<file path="src/rtl/shift_unit_arbiter_if.sv">
// -----------------------------------------------------------------------------
// shift_unit_arbiter_if
// Purpose : bundles the two requester lanes, the shared shifter drive/return,
//           the result handshake and the pipeline flush of shift_unit_arbiter.
// Signals : i_flush                          pipeline flush
//           i_reqN_valid/data/amt/mode/tag   lane N request (N = 0 older slot)
//           o_reqN_ready                     lane N grant
//           o_sh_data/amt/mode, i_sh_result  shared combinational shifter
//           o_res_valid/data/tag/lane        registered result
//           i_res_ready                      result consumer ready
// Modports: slave  - the arbiter side
//           master - the environment (requesters, shifter, consumer)
// -----------------------------------------------------------------------------
interface shift_unit_arbiter_if #(
  parameter int unsigned TAG_W = 6
);
  logic             i_flush;

  logic             i_req0_valid;
  logic [31:0]      i_req0_data;
  logic [4:0]       i_req0_amt;
  logic [1:0]       i_req0_mode;
  logic [TAG_W-1:0] i_req0_tag;
  logic             o_req0_ready;

  logic             i_req1_valid;
  logic [31:0]      i_req1_data;
  logic [4:0]       i_req1_amt;
  logic [1:0]       i_req1_mode;
  logic [TAG_W-1:0] i_req1_tag;
  logic             o_req1_ready;

  logic [31:0]      o_sh_data;
  logic [4:0]       o_sh_amt;
  logic [1:0]       o_sh_mode;
  logic [31:0]      i_sh_result;

  logic             o_res_valid;
  logic [31:0]      o_res_data;
  logic [TAG_W-1:0] o_res_tag;
  logic             o_res_lane;
  logic             i_res_ready;

  modport slave (
    input  i_flush,
    input  i_req0_valid, i_req0_data, i_req0_amt, i_req0_mode, i_req0_tag,
    output o_req0_ready,
    input  i_req1_valid, i_req1_data, i_req1_amt, i_req1_mode, i_req1_tag,
    output o_req1_ready,
    output o_sh_data, o_sh_amt, o_sh_mode,
    input  i_sh_result,
    output o_res_valid, o_res_data, o_res_tag, o_res_lane,
    input  i_res_ready
  );

  modport master (
    output i_flush,
    output i_req0_valid, i_req0_data, i_req0_amt, i_req0_mode, i_req0_tag,
    input  o_req0_ready,
    output i_req1_valid, i_req1_data, i_req1_amt, i_req1_mode, i_req1_tag,
    input  o_req1_ready,
    input  o_sh_data, o_sh_amt, o_sh_mode,
    output i_sh_result,
    input  o_res_valid, o_res_data, o_res_tag, o_res_lane,
    output i_res_ready
  );
endinterface

</file>
<file path="src/rtl/shift_unit_arbiter.sv">
// -----------------------------------------------------------------------------
// shift_unit_arbiter
// Purpose : arbitrates two issue lanes onto one shared combinational 32-bit
//           shifter and registers the result with a valid/ready handshake.
//           Lane 0 (older slot) wins contention unless lane 1 has been denied
//           STARVE_LIMIT times in a row.
// Ports   : i_clk    rising-edge clock
//           i_reset  asynchronous active-high reset
//           bus      shift_unit_arbiter_if.slave (requests, shifter, result)
// -----------------------------------------------------------------------------
module shift_unit_arbiter #(
  parameter int unsigned STARVE_LIMIT = 3,
  parameter int unsigned TAG_W        = 6
) (
  input  logic                 i_clk,
  input  logic                 i_reset,
  shift_unit_arbiter_if.slave  bus
);

  localparam logic [2:0] LIMIT = 3'(STARVE_LIMIT);

  logic [2:0]       r_starve_cnt;
  logic             r_res_valid;
  logic [31:0]      r_res_data;
  logic [TAG_W-1:0] r_res_tag;
  logic             r_res_lane;

  logic             w_accept;
  logic             w_gnt0;
  logic             w_gnt1;
  logic             w_xfer;
  logic [31:0]      w_sh_data;
  logic [4:0]       w_sh_amt;
  logic [1:0]       w_sh_mode;

  // Reset is folded into accept so readies and shifter drive are quiet while
  // reset is asserted, without waiting for a clock edge.
  assign w_accept = ~bus.i_flush & ~i_reset & (~r_res_valid | bus.i_res_ready);
  assign w_gnt1   = w_accept & bus.i_req1_valid &
                    (~bus.i_req0_valid | (r_starve_cnt == LIMIT));
  assign w_gnt0   = w_accept & bus.i_req0_valid & ~w_gnt1;
  assign w_xfer   = w_gnt0 | w_gnt1;

  assign bus.o_req0_ready = w_gnt0;
  assign bus.o_req1_ready = w_gnt1;

  // Steer the granted lane's operands onto the shared shifter.
  always_comb begin
    w_sh_data = 32'd0;
    w_sh_amt  = 5'd0;
    w_sh_mode = 2'd0;
    if (w_gnt1) begin
      w_sh_data = bus.i_req1_data;
      w_sh_amt  = bus.i_req1_amt;
      w_sh_mode = bus.i_req1_mode;
    end else if (w_gnt0) begin
      w_sh_data = bus.i_req0_data;
      w_sh_amt  = bus.i_req0_amt;
      w_sh_mode = bus.i_req0_mode;
    end else begin
      w_sh_data = 32'd0;
      w_sh_amt  = 5'd0;
      w_sh_mode = 2'd0;
    end
  end

  assign bus.o_sh_data = w_sh_data;
  assign bus.o_sh_amt  = w_sh_amt;
  assign bus.o_sh_mode = w_sh_mode;

  // Lane-1 starvation counter: counts consecutive contention losses.
  always_ff @(posedge i_clk or posedge i_reset) begin
    if (i_reset) begin
      r_starve_cnt <= 3'd0;
    end else if (bus.i_flush) begin
      r_starve_cnt <= 3'd0;
    end else if (w_accept) begin
      if (w_gnt1 || !bus.i_req1_valid) begin
        r_starve_cnt <= 3'd0;
      end else if (r_starve_cnt < LIMIT) begin
        r_starve_cnt <= r_starve_cnt + 3'd1;
      end else begin
        r_starve_cnt <= r_starve_cnt;
      end
    end else begin
      r_starve_cnt <= r_starve_cnt;
    end
  end

  // Result valid: flush wins, then a new transfer, then consumption.
  always_ff @(posedge i_clk or posedge i_reset) begin
    if (i_reset) begin
      r_res_valid <= 1'b0;
    end else if (bus.i_flush) begin
      r_res_valid <= 1'b0;
    end else if (w_xfer) begin
      r_res_valid <= 1'b1;
    end else if (bus.i_res_ready) begin
      r_res_valid <= 1'b0;
    end else begin
      r_res_valid <= r_res_valid;
    end
  end

  // Result payload only loads on a transfer; it is left as-is when valid drops.
  always_ff @(posedge i_clk or posedge i_reset) begin
    if (i_reset) begin
      r_res_data <= 32'd0;
      r_res_tag  <= '0;
      r_res_lane <= 1'b0;
    end else if (w_xfer) begin
      r_res_data <= bus.i_sh_result;
      r_res_tag  <= w_gnt1 ? bus.i_req1_tag : bus.i_req0_tag;
      r_res_lane <= w_gnt1;
    end else begin
      r_res_data <= r_res_data;
      r_res_tag  <= r_res_tag;
      r_res_lane <= r_res_lane;
    end
  end

  assign bus.o_res_valid = r_res_valid;
  assign bus.o_res_data  = r_res_data;
  assign bus.o_res_tag   = r_res_tag;
  assign bus.o_res_lane  = r_res_lane;

endmodule

</file>
<file path="src/flat_wrapper.sv">
// flat-port wrapper written by rule: the top's interface ports become plain ports
module shift_unit_arbiter_flat 
#(
  parameter int unsigned STARVE_LIMIT = 3,
  parameter int unsigned TAG_W        = 6
)
  (i_clk, i_reset, bus_i_flush, bus_i_req0_valid, bus_i_req0_data, bus_i_req0_amt, bus_i_req0_mode, bus_i_req0_tag, bus_o_req0_ready, bus_i_req1_valid, bus_i_req1_data, bus_i_req1_amt, bus_i_req1_mode, bus_i_req1_tag, bus_o_req1_ready, bus_o_sh_data, bus_o_sh_amt, bus_o_sh_mode, bus_i_sh_result, bus_o_res_valid, bus_o_res_data, bus_o_res_tag, bus_o_res_lane, bus_i_res_ready);
  shift_unit_arbiter_if #(.TAG_W(TAG_W)) bus_i ();
  input  logic i_clk;
  input  logic i_reset;
  input wire logic [$bits(bus_i.i_flush)-1:0] bus_i_flush;
  input wire logic [$bits(bus_i.i_req0_valid)-1:0] bus_i_req0_valid;
  input wire logic [$bits(bus_i.i_req0_data)-1:0] bus_i_req0_data;
  input wire logic [$bits(bus_i.i_req0_amt)-1:0] bus_i_req0_amt;
  input wire logic [$bits(bus_i.i_req0_mode)-1:0] bus_i_req0_mode;
  input wire logic [$bits(bus_i.i_req0_tag)-1:0] bus_i_req0_tag;
  output wire logic [$bits(bus_i.o_req0_ready)-1:0] bus_o_req0_ready;
  input wire logic [$bits(bus_i.i_req1_valid)-1:0] bus_i_req1_valid;
  input wire logic [$bits(bus_i.i_req1_data)-1:0] bus_i_req1_data;
  input wire logic [$bits(bus_i.i_req1_amt)-1:0] bus_i_req1_amt;
  input wire logic [$bits(bus_i.i_req1_mode)-1:0] bus_i_req1_mode;
  input wire logic [$bits(bus_i.i_req1_tag)-1:0] bus_i_req1_tag;
  output wire logic [$bits(bus_i.o_req1_ready)-1:0] bus_o_req1_ready;
  output wire logic [$bits(bus_i.o_sh_data)-1:0] bus_o_sh_data;
  output wire logic [$bits(bus_i.o_sh_amt)-1:0] bus_o_sh_amt;
  output wire logic [$bits(bus_i.o_sh_mode)-1:0] bus_o_sh_mode;
  input wire logic [$bits(bus_i.i_sh_result)-1:0] bus_i_sh_result;
  output wire logic [$bits(bus_i.o_res_valid)-1:0] bus_o_res_valid;
  output wire logic [$bits(bus_i.o_res_data)-1:0] bus_o_res_data;
  output wire logic [$bits(bus_i.o_res_tag)-1:0] bus_o_res_tag;
  output wire logic [$bits(bus_i.o_res_lane)-1:0] bus_o_res_lane;
  input wire logic [$bits(bus_i.i_res_ready)-1:0] bus_i_res_ready;
  assign bus_i.i_flush = bus_i_flush;
  assign bus_i.i_req0_valid = bus_i_req0_valid;
  assign bus_i.i_req0_data = bus_i_req0_data;
  assign bus_i.i_req0_amt = bus_i_req0_amt;
  assign bus_i.i_req0_mode = bus_i_req0_mode;
  assign bus_i.i_req0_tag = bus_i_req0_tag;
  assign bus_o_req0_ready = bus_i.o_req0_ready;
  assign bus_i.i_req1_valid = bus_i_req1_valid;
  assign bus_i.i_req1_data = bus_i_req1_data;
  assign bus_i.i_req1_amt = bus_i_req1_amt;
  assign bus_i.i_req1_mode = bus_i_req1_mode;
  assign bus_i.i_req1_tag = bus_i_req1_tag;
  assign bus_o_req1_ready = bus_i.o_req1_ready;
  assign bus_o_sh_data = bus_i.o_sh_data;
  assign bus_o_sh_amt = bus_i.o_sh_amt;
  assign bus_o_sh_mode = bus_i.o_sh_mode;
  assign bus_i.i_sh_result = bus_i_sh_result;
  assign bus_o_res_valid = bus_i.o_res_valid;
  assign bus_o_res_data = bus_i.o_res_data;
  assign bus_o_res_tag = bus_i.o_res_tag;
  assign bus_o_res_lane = bus_i.o_res_lane;
  assign bus_i.i_res_ready = bus_i_res_ready;
  shift_unit_arbiter #(.STARVE_LIMIT(STARVE_LIMIT), .TAG_W(TAG_W)) u_core (.i_clk(i_clk), .i_reset(i_reset), .bus(bus_i));
endmodule
</file>
<file path="config.mk">
export PLATFORM = ihp-sg13g2
export DESIGN_NAME = shift_unit_arbiter_flat
export DESIGN_NICKNAME = d
export VERILOG_FILES = /design/src/rtl/shift_unit_arbiter_if.sv /design/src/rtl/shift_unit_arbiter.sv /design/src/flat_wrapper.sv
export SDC_FILE = /design/constraint.sdc
export NUM_CORES = 1
export LEC_CHECK = 0
export ABC_AREA = 1
export BUFFER_PORTS_ARGS = -buffer_cell sg13g2_buf_2
export CAP_MARGIN = 5
export CORE_MARGIN = 20
export CORE_UTILIZATION = 46
export CTS_CLUSTER_SIZE = 5
export DETAILED_ROUTE_END_ITERATION = 6
export MAX_ROUTING_LAYER = Metal4
export PLACE_DENSITY_LB_ADDON = 0.05
export SLEW_MARGIN = 20
export SYNTH_ARGS = -nofsm -noshare
export SYNTH_HDL_FRONTEND = slang
export SYNTH_SLANG_ARGS = --single-unit
</file>
<file path="constraint.sdc">
create_clock -name i_clk -period 2.42 [get_ports i_clk]
set_input_delay 0 -clock i_clk [delete_from_list [all_inputs] [get_ports i_clk]]
set_output_delay 0 -clock i_clk [all_outputs]
set_load 0.005 [all_outputs]
</file>
==> results.cfg, run 1 <==
[power_and_ir_drop]
standby_leakage_power_nw = 201
power_w = 0.00187
power_density_nw_per_um2 = 265
power.ir.vdd_worst_uv = 4920

[synthesis]
fraction_of_the_yosys_area_taken_by_sequential_cells = 0.480
postSynthRegisterBits = 43
ys.warnings.count = 1
syn_area_per_cell_um2 = 16.3
synth_largest_type_area_fraction = 0.480
postSynthCellCount = 269
postSynthNetCount = 397
yosysUniqueCellTypes = 18
synth.area.top_cells = dfrbpq_1, mux2_1, nand2_1
synth_area_um2 = 4390
synth_area_leader_cell = dfrbpq_1

[floorplanning]
number_of_core_rows = 25
die-height_um = 138
tapCellCount = 0
die_width_um = 138
fp.dieArea_um2 = 18900
floorplan.core_area_um2 = 9210
num_io_pins = 209
effective_utilization_at_floorplan = 0.476

[place]
gp_weighted_congestion = 0.798
dp.cells = 488
numPortBuffers = 208
detailed_place.area_um2 = 6150
final_hpwl_from_detailed_placement_mm = 11.2

[cells_and_area]
final_net_count = 674
layout.cells.non_filler = 549
post_layout_util = 0.768
most-common-layout-cells = buf_2, nand2_1, inv_1
syn_to_final_growth_pct = 61.2
layout.cell_area.non_filler_um2 = 7070
layout-drive-gt1-share = 0.413
diodes = 0
fillers = 392
layout.cells.most_common = buf_2

[clock_network]
root_cell_of_the_clock_tree = buf_4
cts.path.max_buffers = 2
cts_inserted_buffers = 9
post_cts.resized_instances = 0
cts_sinks = 43
clkSlewWorstSetupHoldPaths_ps = 40
cts_tree = built
post-cts-setup-buffers = 0
worstSkewPairLatency_ps = 220
cts.htree.levels = 3

[drt]
dr.first_iter.drc_count = 129
wl_mm = 14.1
dr.pass1.iters = 4
wl_metal2_mm = 7.28
detailroute.wirelength.metal4_um = 233
num_vias = 2691
metal3_wirelength_mm = 6.62
final_antenna_net_count = 0
route.detailed.drc = 0
drt-wirelength-per-cell_um = 25.8
detail_route.vias_per_cell = 4.90

[worst_hold_path]
worst_hold_path_type = in2reg

[timing]
max_freq_ghz = 0.594
hold_viol = 0
finalClockSkew_ps = 2.61
rsz_0062_raised_after_global_routing = no
fin_tns_setup_ps = 0
worst_pin_slew_ps = 368
drv_fanout = 0
max_slew_margin = 0.853
final_setup_violations = 0
final_worst_path_cycle_share = 0.696
report.final.slew_viol_count = 0
finalWorstPathRequiredPeriod_ps = 1680

[worst_setup_path]
cp.arrival_ps = 1680
worstPathRequired_ps = 2420
critPathLaunchType = input port
worst-path-max-fanout = 8
timing_worst_setup_path_type = in2out
endpoint_kind = primary output

[global_routing]
overall_track_demand_over_capacity_in_global_routing = 0.139
grt_start_max_net_pins = 9
grt_pass1_vias = 2868
grt_overflow_total = 0
wire_length_of_the_first_global_routing_pass_mm = 20.7
antenna_found_initial = 0

[job]
timing.max_cap.violations = 0

[run_status]
run_status = finished, final reports clean
## per-layer routing
| layer | part of all wire | global-route usage | up-vias |
|---|---|---|---|
| Metal1 | - | - | 1454 |
| Metal2 | 0.52 | 0.242 | 1186 |
| Metal3 | 0.47 | 0.166 | 51 |
| Metal4 | 0.016 | 0.00172 | 0 |
| Metal5 | 0 | - | - |
## cell type report
cell class              instances  area, um2  share of cell area
multi-input cells             162       1680               0.238
clock buffers                   9        131              0.0185
clock inverters                 5       27.2             0.00385
flip-flops and latches         43       2110               0.298
inverters                      49        283              0.0400
repair buffers                281       2840               0.402
## Yosys cell counts
cell type,instances
nand2_2,3
nor2_1,2
nor2b_2,1
buf_8,12
buf_4,1
mux2_1,32
nand3_1,7
nor3_1,1
a21o_1,1
nor2_2,3
dfrbpq_1,43
inv_1,46
buf_2,2
nand4_1,8
o21ai_1,41
a21oi_1,3
nand2_1,60
inv_4,3
## sequential cells by signal, summed over array words and instances, names as in the netlist
signal,count
u_core.bus.o_res_lane,1
u_core.bus.o_res_valid,1
u_core.r_starve_cnt,3
u_core.bus.o_res_data,32
u_core.bus.o_res_tag,6
## worst max-delay path, cell delays in order
cell and delay [ps]:
dlygate4sd3_1 360, buf_2 110, inv_4 30, nand2_2 40
nor2_2 60, buf_1 190, inv_4 60, nor2_2 70
buf_1 160, buf_1 180, buf_1 180, nand2_1 80
o21ai_1 50, buf_2 110
## power breakdown
group / internal (W) / total [W] / switching (W)
combinational: 0.000258 / 0.000408 / 0.000150
sequential: 0.00112 / 0.00116 / 0.0000454
clock: 0.000143 / 0.000304 / 0.000161
total: 0.00152 / 0.00187 / 0.000356
## worst paths after layout
| kind | from | cells past startpoint | slack (ps) | endpoint |
|---|---|---|---|---|
| max | bus_i_flush | 14 | 740 | bus_o_sh_data[25] |
| min | bus_i_req1_valid | 5 | 50 | u_core.r_starve_cnt[1] |
| max reg2reg | u_core.bus.o_res_valid | 11 | 840 | u_core.bus.o_res_tag[0] |
| min reg2reg | u_core.r_starve_cnt[2] | 2 | 290 | u_core.r_starve_cnt[2] |
| max in group asynchronous | i_reset | 5 | 1660 | u_core.bus.o_res_data[12] |
| min in group asynchronous | i_reset | 3 | 200 | u_core.bus.o_res_data[26] |
## per-stage QoR
stage | setup slack (ps) | hold WS [ps]
after floorplan | 1500 | 75.3
after global placement | 1070 | 192
after detailed placement | 1030 | 194
after CTS | 727 | 38.4
after global routing | 559 | 63.4
final | 736 | 54.6
## repair_timing
item                                    in CTS  in global routing
endpoints found under the hold margin       39                  0
hold buffers                                47                  0
endpoints found under the setup margin       0                  0
## kinds of logic (layout without fill, tap and decap cells)
family,after synthesis,in the layout,share of synthesized area
simple gates,85,85,0.157
compound gates,45,45,0.0939
mux,32,32,0.132
flops,43,43,0.480
buf+inv,64,344,0.137
No activity file was read; power rests on OpenSTA's default activity.
==> run 2: changes to the inputs <==
--- a/config.mk
+++ b/config.mk
@@ -5,11 +5,11 @@
 export SDC_FILE = /design/constraint.sdc
 export NUM_CORES = 1
 export LEC_CHECK = 0
-export ABC_AREA = 1
+export ABC_AREA = 0
 export BUFFER_PORTS_ARGS = -buffer_cell sg13g2_buf_2
 export CAP_MARGIN = 5
 export CORE_MARGIN = 20
-export CORE_UTILIZATION = 46
+export CORE_UTILIZATION = 41
 export CTS_CLUSTER_SIZE = 5
 export DETAILED_ROUTE_END_ITERATION = 6
 export MAX_ROUTING_LAYER = Metal4
==> constraint.sdc (replaced) <==
create_clock -name i_clk -period 1.6 [get_ports i_clk]
set_input_delay 0 -clock i_clk [delete_from_list [all_inputs] [get_ports i_clk]]
set_output_delay 0 -clock i_clk [all_outputs]
set_load 0.005 [all_outputs]
==> run 2 against run 1 <==
Against the previous run: critical path type is now in2reg; core utilization fell by 3.6 points; clock power rose by 47%; area after synthesis fell by 6.4%.
==> results.cfg, run 2 <==
[run_status]
run_status = finished, final reports clean

[worst_setup_path]
endpoint_kind = flip-flop
startpoint = bus_i_flush
critPathLaunchType = input port
critical_path.top_delay_family = buffers and inverters
r2r.worst_path.cells = 5
crit_end = u_core.bus.o_res_tag[0]
cell_breakdown_of_the_critical_path = dlygate4sd3_1 -> buf_2 -> or2_1 -> nor3_2 -> buf_2 -> buf_1 -> nor2_1 -> a221oi_1 -> dlygate4sd3_1
worst-path-max-fanout = 5
path_buf_inv = 5
cp.arrival_ps = 1560
critical_path.slowest_cell = dlygate4sd3_1
reg2reg_from = u_core.r_starve_cnt[0]
rr_endpoint = u_core.bus.o_res_tag[1]
timing.critical_path.depth = 9
worstPathRequired_ps = 1710
timing_worst_setup_path_type = in2reg
r2r_slack_ps = 160
critical-path-max-stage-delay_ps = 390

[timing]
finalWorstPathRequiredPeriod_ps = 1450
report.final.slew_viol_count = 0
hold_viol = 0
rsz_0062_raised_after_global_routing = no
final_worst_path_cycle_share = 0.905
worst_pin_slew_ps = 230
drv_fanout = 0
setup_slack_ps = 152
final_setup_violations = 0
max_slew_margin = 0.908
fin_tns_setup_ps = 0
finalClockSkew_ps = 3.01
max_freq_ghz = 0.690

[synthesis]
synthMostInstantiatedCell = nor2_1
yosysUniqueCellTypes = 24
synth_area_leader_cell = dfrbpq_1
postSynthNetCount = 357
ys.warnings.count = 1
syn_area_per_cell_um2 = 17.9
postSynthCellCount = 229
synth.area.top_cells = dfrbpq_1, mux2_1, a22oi_1
synth_largest_type_area_fraction = 0.513
ys_dominant_reg_cell = dfrbpq_1
fraction_of_the_yosys_area_taken_by_sequential_cells = 0.513
postSynthRegisterBits = 43
ys_top_cells_by_count = nor2_1, dfrbpq_1, a22oi_1
synth_area_um2 = 4110

[global_routing]
grt_start_max_net_pins = 9
grt_overflow_total = 0
overall_track_demand_over_capacity_in_global_routing = 0.139
grt_pass1_vias = 2819
antenna_found_initial = 0
wire_length_of_the_first_global_routing_pass_mm = 21.1

[floorplanning]
die_width_um = 140
effective_utilization_at_floorplan = 0.435
tapCellCount = 0
num_io_pins = 209
die-height_um = 140
number_of_core_rows = 25
fp.dieArea_um2 = 19600
floorplan.core_area_um2 = 9430

[clock_network]
cts_sinks = 43
worstSkewPairLatency_ps = 220
clkSlewWorstSetupHoldPaths_ps = 40
cts_tree = built
cts_inserted_buffers = 9
cts.path.max_buffers = 2
root_cell_of_the_clock_tree = buf_4
cts.htree.levels = 3

[drt]
dr.pass1.iters = 4
route.detailed.drc = 0
num_vias = 2716
final_antenna_net_count = 0
drt-wirelength-per-cell_um = 29.0
dr.first_iter.drc_count = 143
detail_route.vias_per_cell = 5.35
wl_mm = 14.7

[job]
timing.max_cap.violations = 0

[place]
final_hpwl_from_detailed_placement_mm = 11.5
numPortBuffers = 208
gp_weighted_congestion = 0.800
minimum_setup_slack_after_placement_ps = 411

[worst_hold_path]
worst_hold_path_type = in2reg
hold_start = bus_i_req0_valid

[cells_and_area]
largest_register_ffs = 32
multi_input_area_um2 = 1710
syn_to_final_growth_pct = 68.2
regArea_um2 = 2110
most-common-layout-cells = buf_2, nor2_1, dlygate4sd3_1
fillers = 425
final_net_count = 633
diodes = 0
layout-drive-gt1-share = 0.437
layout.cells.most_common = buf_2

[power_and_ir_drop]
power.ir.vdd_worst_uv = 4280
standby_leakage_power_nw = 219
power_density_nw_per_um2 = 407
[run 2: changes by cell type after synthesis, moves of 4 or more]
cell / delta
buf_8: -10
nand3_1: -7
nand4_1: -8
nand2_1: -58
nand2b_1: +4
o21ai_1: -38
a22oi_1: +39
nor2_1: +47
inv_1: -32
buf_2: +11
a221oi_1: +6
[run 2: layout make-up]
class	count	area share
clock buffer	9	0.0189
clock inverter	5	0.00394
inverter	14	0.0110
multi-input combinational	152	0.247
sequential	43	0.305
timing repair buffer	285	0.414
[run 2: worst register-to-register path, delay by kind of cell (launching register included)]
| family | cells | stage delay (ps) |
|---|---|---|
| flip-flops | 1 | 200 |
| AND/OR/NAND/NOR | 2 | 380 |
| AO/OA/AOI/OAI | 2 | 340 |
| buffers and inverters | 1 | 410 |
[run 2: metal layers]
layer	track usage	wire, um	vias to the layer above	share of wire
Metal4	0	287	0	0.019
Metal5	-	0	-	0
Metal3	0.155	6580	46	0.45
Metal1	-	-	1395	-
Metal2	0.258	7860	1275	0.53
[run 2: where the power goes]
part	internal [W]	switching, W
registers	0.00168	0.0000633
logic	0.000393	0.000232
clock network	0.000216	0.000231
[run 2: worst min-delay path by stage]
stage	slack, ps	depth (start not counted)	end
finish	20	3	u_core.r_starve_cnt[2]
global route	20	3	u_core.r_starve_cnt[2]
CTS	10	3	u_core.r_starve_cnt[2]
detailed placement	150	2	u_core.r_starve_cnt[1]
global placement	150	2	u_core.r_starve_cnt[1]
floorplan	50	1	u_core.r_starve_cnt[0]
[run 2: what timing repair did]
item,4_1_cts,5_1_grt
gates resized for setup,0,0
setup buffers,0,1
hold endpoints to repair,41,0
setup endpoints to repair,0,1
hold buffers,45,0
[run 2: cells by family after synthesis]
logic type | after synthesis | share of synthesized area
compound gates | 53 | 0.144
mux | 32 | 0.141
flops | 43 | 0.513
buf+inv | 34 | 0.0712
simple gates | 67 | 0.130
[run 2: through the flow]
step	instance area, um2	utilization	power [W]	hold slack [ps]	instances
3_3_place_gp	6010	0.637	0.00228	148	448
5_1_grt	6910	0.732	0.00292	22.8	508
2_1_floorplan	4110	-	0.00196	52.7	229
3_5_place_dp	6010	0.637	0.00229	152	448
4_1_cts	6900	0.731	0.00282	13.2	507
6_report	6910	0.732	0.00281	24.8	508
